[config.mk]
export PLATFORM = ihp-sg13g2
export DESIGN_NAME = key_event_scanner
export DESIGN_NICKNAME = d
export VERILOG_FILES = /design/src/rtl/key_event_scanner.sv
export SDC_FILE = /design/constraint.sdc
export NUM_CORES = 1
export LEC_CHECK = 0
export BUFFER_PORTS_ARGS = -buffer_cell sg13g2_buf_4
export CORE_MARGIN = 17
export CORE_UTILIZATION = 45
export DETAILED_ROUTE_END_ITERATION = 8
export PLACE_DENSITY_LB_ADDON = 0.25
export SKIP_CTS_REPAIR_TIMING = 1
export SYNTH_ARGS = -nofsm -noshare
export SYNTH_HDL_FRONTEND = slang
export SYNTH_SLANG_ARGS = --single-unit
[constraint.sdc]
create_clock -name clk -period 1.7 [get_ports clk]
set_clock_uncertainty 0.2 [all_clocks]
set_input_delay 0.17 -clock clk [delete_from_list [all_inputs] [get_ports clk]]
set_output_delay 0.17 -clock clk [all_outputs]
set_load 0.02 [all_outputs]
[src/rtl/key_event_scanner.sv]
// Debounce/synchronise panel inputs, turn level changes into press/release events and
// queue them in a first-word-fall-through FIFO. Optional auto-repeat: KEYPAD_AUTOREPEAT_EN.
module key_event_scanner #(
    parameter int unsigned NCH       = 11,
    parameter int unsigned NDEB      = 5,
    parameter int unsigned NDELAY    = 650000,
    parameter int unsigned NBITS     = 20,
    parameter int unsigned CODE_W    = 4,
    parameter int unsigned AW        = 3,
    parameter int unsigned REP_DELAY = 25000000,
    parameter int unsigned REP_RATE  = 5000000
) (
    input  logic              clk,
    input  logic              reset,
    input  logic [NCH-1:0]    in_n,
    input  logic              rd_en,
    input  logic              clr_ovf,
    output logic              ev_valid,
    output logic [CODE_W-1:0] ev_code,
    output logic              ev_press,
    output logic              ev_rep,
    output logic [NCH-1:0]    level,
    output logic              ovf,
    output logic              led,
    output logic              irq_pin
);

    localparam int unsigned DEPTH = 2 ** AW;
    localparam int unsigned CW    = AW + 1;
`ifdef KEYPAD_AUTOREPEAT_EN
    localparam int unsigned EW    = CODE_W + 2;
`else
    localparam int unsigned EW    = CODE_W + 1;
`endif

    logic [NCH-1:0]    r_sync1;
    logic [NCH-1:0]    r_sync2;
    logic [NDEB-1:0]   r_cand;
    logic [NBITS-1:0]  r_cnt [NDEB];
    logic [NCH-1:0]    r_level;
    logic [NCH-1:0]    r_level_d;
    logic [NCH-1:0]    r_pend;

    logic [EW-1:0]     r_mem [DEPTH];
    logic [AW-1:0]     r_wr_ptr;
    logic [AW-1:0]     r_rd_ptr;
    logic [CW-1:0]     r_count;
    logic              r_ovf;

    logic              w_any_pend;
    logic [CODE_W-1:0] w_push_idx;
    logic              w_push_lvl;
    logic              w_push_deb;
    logic [NCH-1:0]    w_clr_mask;
    logic              w_full;
    logic              w_pop;
    logic              w_push_req;
    logic              w_push_ok;
    logic              w_drop_ovf;
    logic [EW-1:0]     w_push_data;
    logic [EW-1:0]     w_head;

    // Input synchroniser and per-channel debounce; candidates preload the raw level in reset.
    always_ff @(posedge clk) begin
        if (!reset) begin
            r_sync1 <= '0;
            r_sync2 <= '0;
            r_level <= '0;
            r_cand  <= ~in_n[NDEB-1:0];
            for (int unsigned i = 0; i < NDEB; i++) begin
                r_cnt[i] <= '0;
            end
        end else begin
            r_sync1 <= ~in_n;
            r_sync2 <= r_sync1;
            for (int unsigned i = 0; i < NDEB; i++) begin
                if (r_sync2[i] != r_cand[i]) begin
                    r_cand[i] <= r_sync2[i];
                    r_cnt[i]  <= '0;
                end else if (r_cnt[i] == NBITS'(NDELAY)) begin
                    r_level[i] <= r_cand[i];
                end else begin
                    r_cnt[i] <= r_cnt[i] + NBITS'(1);
                end
            end
            for (int unsigned i = NDEB; i < NCH; i++) begin
                r_level[i] <= r_sync2[i];
            end
        end
    end

    always_comb begin
        w_any_pend = 1'b0;
        w_push_idx = '0;
        w_push_lvl = 1'b0;
        w_push_deb = 1'b0;
        w_clr_mask = '0;
        for (int unsigned i = 0; i < NCH; i++) begin
            if (!w_any_pend && r_pend[i]) begin
                w_any_pend    = 1'b1;
                w_push_idx    = CODE_W'(i);
                w_push_lvl    = r_level[i];
                w_push_deb    = (i < NDEB);
                w_clr_mask[i] = 1'b1;
            end
        end
    end

    // The pushed bit is cleared even if a change lands the same cycle: the push already
    // carries the current level, so the two changes coalesce into one event.
    always_ff @(posedge clk) begin
        if (!reset) begin
            r_level_d <= '0;
            r_pend    <= '0;
        end else begin
            r_level_d <= r_level;
            r_pend    <= (r_pend | (r_level ^ r_level_d)) & ~w_clr_mask;
        end
    end

    assign w_full   = (r_count == CW'(DEPTH));
    assign ev_valid = (r_count != '0);
    assign w_pop    = rd_en & ev_valid;

`ifdef KEYPAD_AUTOREPEAT_EN
    localparam int unsigned RMAX = (REP_DELAY > REP_RATE) ? REP_DELAY : REP_RATE;
    localparam int unsigned RW   = $clog2(RMAX + 1);

    logic              r_rep_active;
    logic [CODE_W-1:0] r_last_key;
    logic [RW-1:0]     r_rep_cnt;
    logic              r_rep_pend;
    logic              w_rep_req;
    logic              w_deb_press;

    assign w_rep_req   = r_rep_pend & ~w_any_pend;
    assign w_deb_press = w_any_pend & w_push_lvl & w_push_deb;
    assign w_push_req  = w_any_pend | w_rep_req;
    assign w_push_data = w_any_pend ? {w_push_idx, w_push_lvl, 1'b0} : {r_last_key, 1'b1, 1'b1};

    // Timer loads one short so the repeat is pushed exactly REP_DELAY / REP_RATE
    // cycles apart, allowing for the cycle spent in rep_pend.
    always_ff @(posedge clk) begin
        if (!reset) begin
            r_rep_active <= 1'b0;
            r_last_key   <= '0;
            r_rep_cnt    <= '0;
            r_rep_pend   <= 1'b0;
        end else if (w_deb_press) begin
            r_rep_active <= 1'b1;
            r_last_key   <= w_push_idx;
            r_rep_cnt    <= RW'(REP_DELAY - 2);
            r_rep_pend   <= 1'b0;
        end else if (r_rep_active && !r_level[r_last_key]) begin
            r_rep_active <= 1'b0;
            r_rep_pend   <= 1'b0;
        end else begin
            if (w_rep_req) begin
                r_rep_pend <= 1'b0;
            end
            if (r_rep_active) begin
                if (r_rep_cnt == '0) begin
                    r_rep_pend <= 1'b1;
                    r_rep_cnt  <= RW'(REP_RATE - 1);
                end else begin
                    r_rep_cnt <= r_rep_cnt - RW'(1);
                end
            end
        end
    end

    assign ev_code  = ev_valid ? w_head[EW-1:2] : '0;
    assign ev_press = ev_valid & w_head[1];
    assign ev_rep   = ev_valid & w_head[0];
`else
    assign w_push_req  = w_any_pend;
    assign w_push_data = {w_push_idx, w_push_lvl};

    assign ev_code  = ev_valid ? w_head[EW-1:1] : '0;
    assign ev_press = ev_valid & w_head[0];
    assign ev_rep   = 1'b0;
`endif

    // A push into a full FIFO still succeeds when the head is popped the same cycle.
    assign w_push_ok  = w_push_req & (~w_full | w_pop);
    assign w_drop_ovf = w_any_pend & w_full & ~w_pop;
    assign w_head     = r_mem[r_rd_ptr];

    always_ff @(posedge clk) begin
        if (w_push_ok) begin
            r_mem[r_wr_ptr] <= w_push_data;
        end
    end

    always_ff @(posedge clk) begin
        if (!reset) begin
            r_wr_ptr <= '0;
            r_rd_ptr <= '0;
            r_count  <= '0;
        end else begin
            if (w_push_ok) begin
                r_wr_ptr <= r_wr_ptr + AW'(1);
            end
            if (w_pop) begin
                r_rd_ptr <= r_rd_ptr + AW'(1);
            end
            if (w_push_ok && !w_pop) begin
                r_count <= r_count + CW'(1);
            end else if (!w_push_ok && w_pop) begin
                r_count <= r_count - CW'(1);
            end
        end
    end

    always_ff @(posedge clk) begin
        if (!reset) begin
            r_ovf <= 1'b0;
        end else if (w_drop_ovf) begin
            r_ovf <= 1'b1;
        end else if (clr_ovf) begin
            r_ovf <= 1'b0;
        end
    end

    assign level   = r_level;
    assign ovf     = r_ovf;
    assign led     = |r_level;
    assign irq_pin = ev_valid;

endmodule
# [After elaboration in Yosys (flattened, before gate mapping)]
# Memories as Yosys holds them, arrays and structs flattened. A register that Yosys moved wholly into a read port is not among the register bits.
# Index checks and enable logic that the tools add are counted.
[word_totals] out_inout_bits=21 elab_cells=211 mem_bits_rw=140 ff_bits=71 n_memories=2 input_bits=15
[mem_list] name="r_cnt" words=5 word_bits=20 read_ports=5 rd_clocked_by_memory_dff=0 write_ports=5 line="39" rtl="logic [NBITS-1:0] r_cnt [NDEB];"
[mem_list] name="r_mem" words=8 word_bits=5 read_ports=1 rd_clocked_by_memory_dff=1 write_ports=1 line="44" rtl="logic [EW-1:0] r_mem [DEPTH];"
[classes] bitwise=29 n_addsub=9 eq_ne=16 reduce_logical=33 muxes=103
[op_table] cell="$mux 20" n=10
[op_table] cell="$add 20x1->20 const B" n=5
[op_table] cell="$eq 20x20->1 const B" n=5
[op_table] cell="$mux 1" n=78
[op_table] cell="$mux 4" n=12
[op_table] cell="$not 11->11" n=2
[op_table] cell="$logic_and 1x1->1" n=12
[op_table] cell="$logic_not 1->1" n=12
[op_table] cell="$and 11x11->11" n=1
[op_table] cell="$or 1x1->1" n=11
[op_table] cell="$or 11x11->11" n=1
[op_table] cell="$reduce_or 11->1" n=1
[op_table] cell="$xor 11x11->11" n=1
[op_table] cell="$ne 2x1->1 const B" n=5
[op_table] cell="$reduce_and 2->1" n=5
[op_table] cell="$not 1->1" n=7
[op_table] cell="$add 3x1->3 const B" n=2
[op_table] cell="$mux 3" n=2
[op_table] cell="$and 1x1->1" n=5
[op_table] cell="$mux 5" n=1
[op_table] cell="$ne 1x1->1" n=5
[op_table] cell="$not 5->5" n=1
[op_table] cell="$add 4x1->4 const B" n=1
[op_table] cell="$eq 4x4->1 const B" n=1
[op_table] cell="3 further kinds" n=4

# [Longest topological paths before layout]
# Gate-level depths: netlist of the first run.
[depth] word_depth=36 ltp_mapped=9 depth_no_buf=5

# [Least setup slack after synthesis of the first run]
# OpenSTA, ideal clock, no wires.
[synth_timing] kind="reg2reg" startpoint="mem r_cnt[1][0]" endpoint="mem r_cnt[1][19]" path_stages_with_launch=8 setup_slack_ns=0.213 required_ns=1.375 path_buffers=2 arrival_ns=1.162 setup_time_ns=0.125 path_cell_list="dfrbpq_1 buf_8 nand4_1 buf_4 nor4_2 nand4_1 or3_1 a21oi_2"
[synth_rtl] item="start, declared" line="39"

==> flow_metrics.env, run 1 <==
export IMPL_end_kind="output pin"
export IMPL_fmax_mhz=628
export IMPL_critical_path_class="register to output pin"
export IMPL_die_h_um=237
export IMPL_row_count=53
export IMPL_root_buffer="buf_8"
export IMPL_route_metal3_wl_um=10800
export IMPL_vdd_drop_max_uv=12600
export IMPL_critPathMaxFanout=5
export IMPL_io_pins=36
export IMPL_grt_ovfl_total=0
export IMPL_drv_fanout=0
export IMPL_wl_metal4_um=180
export IMPL_gp_congestion=0.471
export IMPL_synthTopCellsByArea="dfrbpq_1 (57%), nor2_1 (5.9%), xnor2_1 (4.6%)"
export IMPL_tightest_slew_ns=0.364
export IMPL_drive_above_1_share_pct=6.60
export IMPL_arrival_ns=1.22
export IMPL_yosysWarnings=1
export IMPL_hold_class="primary input to register"
export IMPL_drt_iter0_markers=218
export IMPL_antenna_left=0
export IMPL_clock_sinks=214
export IMPL_synthCells=978
export IMPL_antenna_found_initial=0
export IMPL_place_inst=1194
export IMPL_first_pass_iters=4
export IMPL_maxSlewHeadroom_pct=85.5
export IMPL_coreArea_sq_um=40500
export IMPL_fin_util_pct=54.0
export IMPL_ys_types=35
export IMPL_dr_total_vias=6507
export IMPL_synth_common_cells="dfrbpq_1 (214), nor2_1 (149), buf_1 (65), nand2_1 (59), xnor2_1 (59)"
export IMPL_initial_core_util_pct=45.6
export IMPL_vias_per_cell=5.24
export IMPL_maxSlewViolCount=0
export IMPL_r2r_cells=5
export IMPL_area_delta_synth_final_pct=18.4
export IMPL_status="finished, final reports clean"
export IMPL_finalNetCount=1257
export IMPL_ys_ff_latch=214
export IMPL_setup_viol=0
export IMPL_final_cells=1242
export IMPL_grt_pass1_wl_um=41300
export IMPL_clkLatencyLatePin_ns=0.30
export IMPL_synthFlopType="dfrbpq_1"
export IMPL_drc_errors=0
export IMPL_cap_viol_max_count=0
export IMPL_clk_pin_slew_ns=0.03
export IMPL_synth_top_area_share_pct=56.7
export IMPL_cp_required_ns=1.33
export IMPL_yosysSeqAreaShare_pct=56.7
export IMPL_grt_max_degree=9
export IMPL_portBuffers=34
export IMPL_cts_tree="built"
export IMPL_clockBufferDepth=3
export IMPL_critPathLaunchType="register"
export IMPL_wl_metal2_um=13800
export IMPL_period_minus_slack_ns=1.59
export IMPL_fin_setup_tns_ns=0
export IMPL_cts_buffers=32
export IMPL_grt_pass1_vias=6924
export IMPL_synth_area_per_cell_sq_um=18.9
export IMPL_synth_area_leader_cell="dfrbpq_1"
export IMPL_wl_per_cell_um=20.0
export IMPL_period_share_pct=93.6
export IMPL_hold_viol_final=0
export IMPL_die_area_sq_um=56000
export IMPL_p_per_area_nw_per_um2=558
export IMPL_p_leak_nw=1280
export IMPL_htreeDepth=2
export IMPL_track_usage_pct=6.00
export IMPL_yosysMostFrequentCell="dfrbpq_1"
export IMPL_n_antenna_cell=0
export IMPL_dpl_hpwl_um=18500
export IMPL_totalWireLength_um=24800
export IMPL_dieWidth_um=237
export IMPL_syn_area_sq_um=18500
export IMPL_hold_depth=4
export IMPL_rsz0062_at_grt="false"
export IMPL_finalPower_mw=12.2
export IMPL_taps=0
==> layout by cell type (no fill, tap or decap), types with 38 or more instances in the layout <==
| cell type | instances |
|---|---|
| xor2_1 | 52 |
| and2_1 | 38 |
| mux2_1 | 47 |
| nor2_1 | 149 |
| xnor2_1 | 59 |
| nand2_1 | 59 |
| dfrbpq_1 | 214 |
| nand3_1 | 42 |
| buf_1 | 44 |
| tiehi | 214 |
==> cells by family after synthesis <==
logic type / synth area share (%)
AOI/OAI and AO/OA: 2.63
xor gates and xnor gates: 8.72
buffers and inverters: 4.28
DFF: 56.7
muxes: 6.68
other: 0.0786
and+or+nand+nor: 20.9
==> per-stage QoR <==
step           setup slack, ns  area (sq um)  hold WS [ns]
2_1_floorplan            0.213         20000        0.0259
3_3_place_gp             0.129         20300        0.0507
3_5_place_dp             0.123         20300        0.0508
4_1_cts                 0.0550         21600        -0.224
5_1_grt                0.00687         21900       0.00741
6_report                 0.108         21900       0.00814
==> state kept, by name, indices dropped and copies added, names as in the netlist, 5 cells and up, named ones only <==
signal and count:
r_pend 11, r_mem 40, r_cand 5, r_level_d 11, level 11, r_sync2 11
r_sync1 11, r_cnt 100
==> worst max-delay path, stage by stage, from the launching register on <==
cell and delay (ns):
dfrbpq_1 0.18, buf_1 0.22, mux4_1 0.30, nand2b_1 0.06, a21oi_1 0.07, buf_4 0.10
==> power by group <==
group	switching, mW	total (mW)	internal (mW)
clock network	1.39	3.99	2.60
logic	0.396	0.833	0.437
registers	0.155	7.39	7.23
==> routing by layer <==
metal | vias to the layer above | GRT usage (%) | share of wire, %
Metal2 | 2743 | 14.8 | 56
Metal3 | 34 | 9.66 | 44
Metal5 | - | 0 | 0
Metal1 | 3730 | - | -
Metal4 | 0 | 0.0854 | 0.73
==> layout make-up <==
| type | count | area (sq um) |
|---|---|---|
| timing repair buffer | 94 | 1050 |
| clock buffer | 33 | 1390 |
| inverter | 35 | 191 |
| fill | 2156 | 18600 |
| clock inverter | 1 | 7.26 |
| multi-input combinational | 650 | 7190 |
| tie | 215 | 1560 |
| sequential | 214 | 10500 |
==> final timing paths <==
path                               endpoint  startpoint  slack (ns)
worst max-delay path             ev_code[2]    register        0.11
worst min register to register   r_sync2[3]  r_sync1[3]        0.06
worst min-delay path             r_count[3]       rd_en       0.008
worst max register to register  r_mem[7][1]   r_pend[2]        0.13
(Power assumes the default switching activity.)
==> run 2: changes to the inputs <==
--- a/config.mk
+++ b/config.mk
@@ -10,6 +10,8 @@
 export CORE_UTILIZATION = 45
 export DETAILED_ROUTE_END_ITERATION = 8
 export PLACE_DENSITY_LB_ADDON = 0.25
+export RECOVER_POWER = 50
+export REMOVE_ABC_BUFFERS = 1
 export SKIP_CTS_REPAIR_TIMING = 1
 export SYNTH_ARGS = -nofsm -noshare
 export SYNTH_HDL_FRONTEND = slang
==> constraint.sdc (replaced) <==
create_clock -name clk -period 1.5 [get_ports clk]
set_clock_uncertainty 0.2 [all_clocks]
set_input_delay 0.15 -clock clk [delete_from_list [all_inputs] [get_ports clk]]
set_output_delay 0.15 -clock clk [all_outputs]
set_load 0.02 [all_outputs]
==> flow_metrics.env, run 2 (synthesis results as in run 1) <==
export IMPL_root_buffer="buf_8"
export IMPL_grt_pass1_wl_um=44100
export IMPL_tightest_slew_ns=0.204
export IMPL_critical_path_buf_inv_count=2
export IMPL_row_count=53
export IMPL_final_cell_mix="tiehi (214), dfrbpq_1 (209), nor2_1 (149)"
export IMPL_r2r_end="r_mem[2][0]"
export IMPL_drc_errors=0
export IMPL_grt_ovfl_total=0
export IMPL_dpl_hpwl_um=20000
export IMPL_reg2reg_slack_ns=0.07
export IMPL_p_per_area_nw_per_um2=622
export IMPL_critPathLaunchType="register"
export IMPL_wl_per_cell_um=20.6
export IMPL_maxSlewViolCount=0
export IMPL_maxSlewHeadroom_pct=91.8
export IMPL_grt_max_degree=9
export IMPL_largest_registers="r_cnt (100), r_mem (40)"
export IMPL_arrival_ns=1.09
export IMPL_rsz0062_at_grt="true"
export IMPL_fin_setup_tns_ns=0
export IMPL_hold_class="register to register"
export IMPL_antenna_left=0
export IMPL_crit_chain="buf_16 -> mux4_1 -> nand2b_1 -> a21oi_2 -> buf_8"
export IMPL_io_pins=36
export IMPL_dieWidth_um=237
export IMPL_vdd_drop_max_uv=18600
export IMPL_hold_depth=1
export IMPL_layout_commonest_cell="tiehi"
export IMPL_grt_pass1_vias=7193
export IMPL_clockBufferDepth=3
export IMPL_cp_required_ns=1.15
export IMPL_end_kind="output pin"
export IMPL_htreeDepth=2
export IMPL_status="finished, final reports clean"
export IMPL_coreArea_sq_um=40500
export IMPL_hold_slack_ns=0.0543
export IMPL_r2r_start="r_pend[0]"
export IMPL_worstHoldStart="r_sync1[4]"
export IMPL_setup_viol=0
export IMPL_n_antenna_cell=0
export IMPL_fmax_mhz=695
export IMPL_clock_sinks=214
export IMPL_drv_fanout=0
export IMPL_critical_path_class="register to output pin"
export IMPL_p_leak_nw=1250
export IMPL_largest_register_ffs=100
export IMPL_gp_congestion=0.450
export IMPL_drt_iter0_markers=274
export IMPL_slowest_delay_ns=0.22
export IMPL_area_delta_synth_final_pct=21.9
export IMPL_clk_pin_slew_ns=0.03
export IMPL_cap_viol_max_count=0
export IMPL_cp_slowest_cell="mux4_1"
export IMPL_period_minus_slack_ns=1.44
export IMPL_crit_family="multiplexers"
export IMPL_die_h_um=237
export IMPL_die_area_sq_um=56000
export IMPL_totalWireLength_um=26700
export IMPL_first_pass_iters=4
export IMPL_r2r_cells=7
export IMPL_regMostFlops="r_cnt"
export IMPL_hold_viol_final=0
export IMPL_finalNetCount=1311
export IMPL_cts_buffers=32
export IMPL_initial_core_util_pct=45.6
export IMPL_clkLatencyLatePin_ns=0.31
export IMPL_taps=0
export IMPL_period_share_pct=96.0
export IMPL_hold_end="r_sync2[4]"
export IMPL_portBuffers=34
export IMPL_cts_tree="built"
export IMPL_dr_total_vias=6786
export IMPL_antenna_found_initial=0
export IMPL_vias_per_cell=5.24
export IMPL_track_usage_pct=6.44
export IMPL_drive_above_1_share_pct=8.56
export IMPL_critPathMaxFanout=8
run 2: cell count changes in the layout (fill, tap and decap cells not counted), moves of 4 or more:
cell	before	now
buf_1	44	85
buf_8	5	14
buf_2	3	11
buf_4	34	28
dfrbpq_1	214	209
dfrbpq_2	0	5
a21oi_1	18	14
a21oi_2	1	5
nor4_1	19	15
nor4_2	8	12
run 2: area by class of cell:
cell class / instances / area [sq um]
Fill cell: 2151 / 18000
Sequential cell: 214 / 10500
Multi-Input combinational cell: 650 / 7270
Timing Repair Buffer: 148 / 1610
Tie cell: 215 / 1560
Clock buffer: 33 / 1390
Inverter: 35 / 191
Clock inverter: 1 / 7.26
run 2: where the power goes:
group / switching [mW] / internal, mW
logic: 0.549 / 0.593
registers: 0.131 / 8.20
clock network: 1.59 / 2.94
total: 2.27 / 11.7
run 2: worst max-delay path by stage:
stage	from	end	slack, ns	depth (start not counted)
after floorplan	r_cnt[1][0]	r_cnt[1][19]	-0.06	5
final	register	ev_press	0.06	5
after CTS	r_count[0]	ev_press	-0.15	5
after global placement	r_pend[0]	r_mem[4][0]	0.01	6
after global routing	register	ev_press	-0.01	5
after detailed placement	r_pend[1]	r_mem[2][0]	-0.04	6
run 2: per-stage QoR:
step	util (%)	power (mW)	setup WS [ns]	instance area, sq um	std cells
finish	55.6	14.0	0.0601	22500	1296
global route	55.6	14.4	-0.0135	22500	1296
CTS	54.5	14.0	-0.147	22000	1270
detailed placement	51.0	9.44	-0.0406	20600	1236
global placement	51.0	9.41	0.0148	20600	1236
floorplan	-	9.03	-0.0563	19400	1114
run 2: worst reg2reg max path, stage delays in order, from the launching register on:
cell and delay [ns]:
dfrbpq_1 0.18, nor4_2 0.17, buf_2 0.12, nand3b_1 0.10
buf_2 0.10, nor4_2 0.11, or3_2 0.20, mux2_1 0.13
run 2: metal layers:
metal | GRT usage [%] | up-vias | routed length [um] | share of wire (%)
Metal5 | 0 | - | 0 | 0
Metal4 | 0.0544 | 0 | 127 | 0.48
Metal3 | 10.0 | 34 | 11200 | 42
Metal2 | 16.3 | 2905 | 15300 | 57
Metal1 | - | 3847 | - | -
==> run 3: changes to the inputs <==
--- a/config.mk
+++ b/config.mk
@@ -6,13 +6,17 @@
 export NUM_CORES = 1
 export LEC_CHECK = 0
 export BUFFER_PORTS_ARGS = -buffer_cell sg13g2_buf_4
+export CELL_PAD_IN_SITES_DETAIL_PLACEMENT = 0
+export CELL_PAD_IN_SITES_GLOBAL_PLACEMENT = 1
 export CORE_MARGIN = 17
 export CORE_UTILIZATION = 45
 export DETAILED_ROUTE_END_ITERATION = 8
 export PLACE_DENSITY_LB_ADDON = 0.25
 export RECOVER_POWER = 50
 export REMOVE_ABC_BUFFERS = 1
+export SETUP_SLACK_MARGIN = 0.4
 export SKIP_CTS_REPAIR_TIMING = 1
 export SYNTH_ARGS = -nofsm -noshare
 export SYNTH_HDL_FRONTEND = slang
 export SYNTH_SLANG_ARGS = --single-unit
+export TNS_END_PERCENT = 50
==> flow_metrics.env, run 3 (synthesis results as in run 1) <==
export IMPL_die_h_um=237
export IMPL_portBuffers=34
export IMPL_taps=0
export IMPL_p_per_area_nw_per_um2=608
export IMPL_clockBufferDepth=3
export IMPL_wl_per_cell_um=20.1
export IMPL_grt_max_degree=9
export IMPL_fmax_mhz=697
export IMPL_fillerInstances=2180
export IMPL_maxSlewViolCount=0
export IMPL_drive_above_1_share_pct=11.8
export IMPL_critPathLaunchType="register"
export IMPL_vdd_drop_max_uv=11000
export IMPL_end_kind="output pin"
export IMPL_wl_metal4_um=212
export IMPL_reg2reg_slack_ns=0.07
export IMPL_grt_ovfl_total=0
export IMPL_pre_cts_ws_ns=-0.0325
export IMPL_dr_total_vias=6887
export IMPL_dieWidth_um=237
export IMPL_postLayoutCellArea_sq_um=23200
export IMPL_antenna_found_initial=0
export IMPL_clk_pin_slew_ns=0.03
export IMPL_io_pins=36
export IMPL_arrival_ns=1.08
export IMPL_htreeDepth=2
export IMPL_root_buffer="buf_8"
export IMPL_final_cells=1354
export IMPL_tightest_slew_ns=0.304
export IMPL_finalPower_mw=14.1
export IMPL_track_usage_pct=6.26
export IMPL_fin_setup_tns_ns=0
export IMPL_n_antenna_cell=0
export IMPL_drv_fanout=0
export IMPL_status="finished, final reports clean"
export IMPL_final_cell_mix="tiehi (214), dfrbpq_1 (194), nor2_1 (137)"
export IMPL_period_minus_slack_ns=1.43
export IMPL_wl_metal2_um=15400
export IMPL_hold_slack_ns=0.0131
export IMPL_clkLatencyLatePin_ns=0.30
export IMPL_critical_path_class="register to output pin"
export IMPL_vias_per_cell=5.09
export IMPL_regMostFlops="r_cnt"
export IMPL_largest_register_ffs=100
export IMPL_period_share_pct=95.7
export IMPL_finalNetCount=1369
export IMPL_antenna_left=0
export IMPL_grt_pass1_wl_um=43000
export IMPL_largest_registers="r_cnt (100), r_mem (40)"
export IMPL_p_leak_nw=1200
export IMPL_maxSlewHeadroom_pct=87.9
export IMPL_place_inst=1243
export IMPL_hold_class="primary input to register"
export IMPL_clock_sinks=214
export IMPL_coreArea_sq_um=40500
export IMPL_drc_errors=0
export IMPL_fin_util_pct=57.3
export IMPL_dpl_instance_area_sq_um=20700
export IMPL_rsz0062_at_grt="true"
export IMPL_cap_viol_max_count=0
export IMPL_hold_viol_final=0
export IMPL_critPathMaxFanout=3
export IMPL_die_area_sq_um=56000
export IMPL_setup_viol=0
export IMPL_gp_congestion=0.448
export IMPL_grt_pass1_vias=7044
export IMPL_layout_commonest_cell="tiehi"
export IMPL_route_metal3_wl_um=11600
export IMPL_cts_buffers=32
export IMPL_dpl_hpwl_um=19700
export IMPL_setup_ws_ns=0.0652
export IMPL_cp_required_ns=1.15
export IMPL_drt_iter0_markers=224
export IMPL_initial_core_util_pct=45.6
export IMPL_area_delta_synth_final_pct=25.5
export IMPL_totalWireLength_um=27200
export IMPL_cts_tree="built"
export IMPL_row_count=53
export IMPL_first_pass_iters=4
-- run 3: path summary, 6_finish.rpt --
check              from          end  depth (start not counted)
max            register     ev_press                          5
min               reset     level[5]                          3
max reg2reg   r_pend[1]  r_mem[7][0]                          6
min reg2reg  r_sync2[8]     level[8]                          1
-- run 3: area by class of cell --
type	count	area (sq um)	area share [%]
clock buffer	33	1390	5.98
inverter	35	196	0.845
clock inverter	1	7.26	0.0313
multi-input combinational	650	7440	32.1
timing repair buffer	206	2080	8.98
tie	215	1560	6.73
sequential	214	10500	45.4
-- run 3: power breakdown --
part | internal (mW) | switching, mW | total (mW)
registers | 8.20 | 0.139 | 8.34
logic | 0.662 | 0.557 | 1.22
clock network | 2.94 | 1.59 | 4.54
total | 11.8 | 2.29 | 14.1
-- run 3: worst max-delay path, stage by stage, from the launching register on --
cell	delay, ns
dfrbpq_2	0.21
buf_2	0.10
mux4_1	0.19
nand2b_1	0.07
a21oi_2	0.11
buf_8	0.10
-- run 3: routing by layer --
metal   share of wire, %  global-route usage, %  vias to the layer above
Metal5                 0                      0                        -
Metal4              0.78                      0                        0
Metal3                43                   10.1                       39
Metal2                57                   15.4                     2878
Metal1                 -                      -                     3970
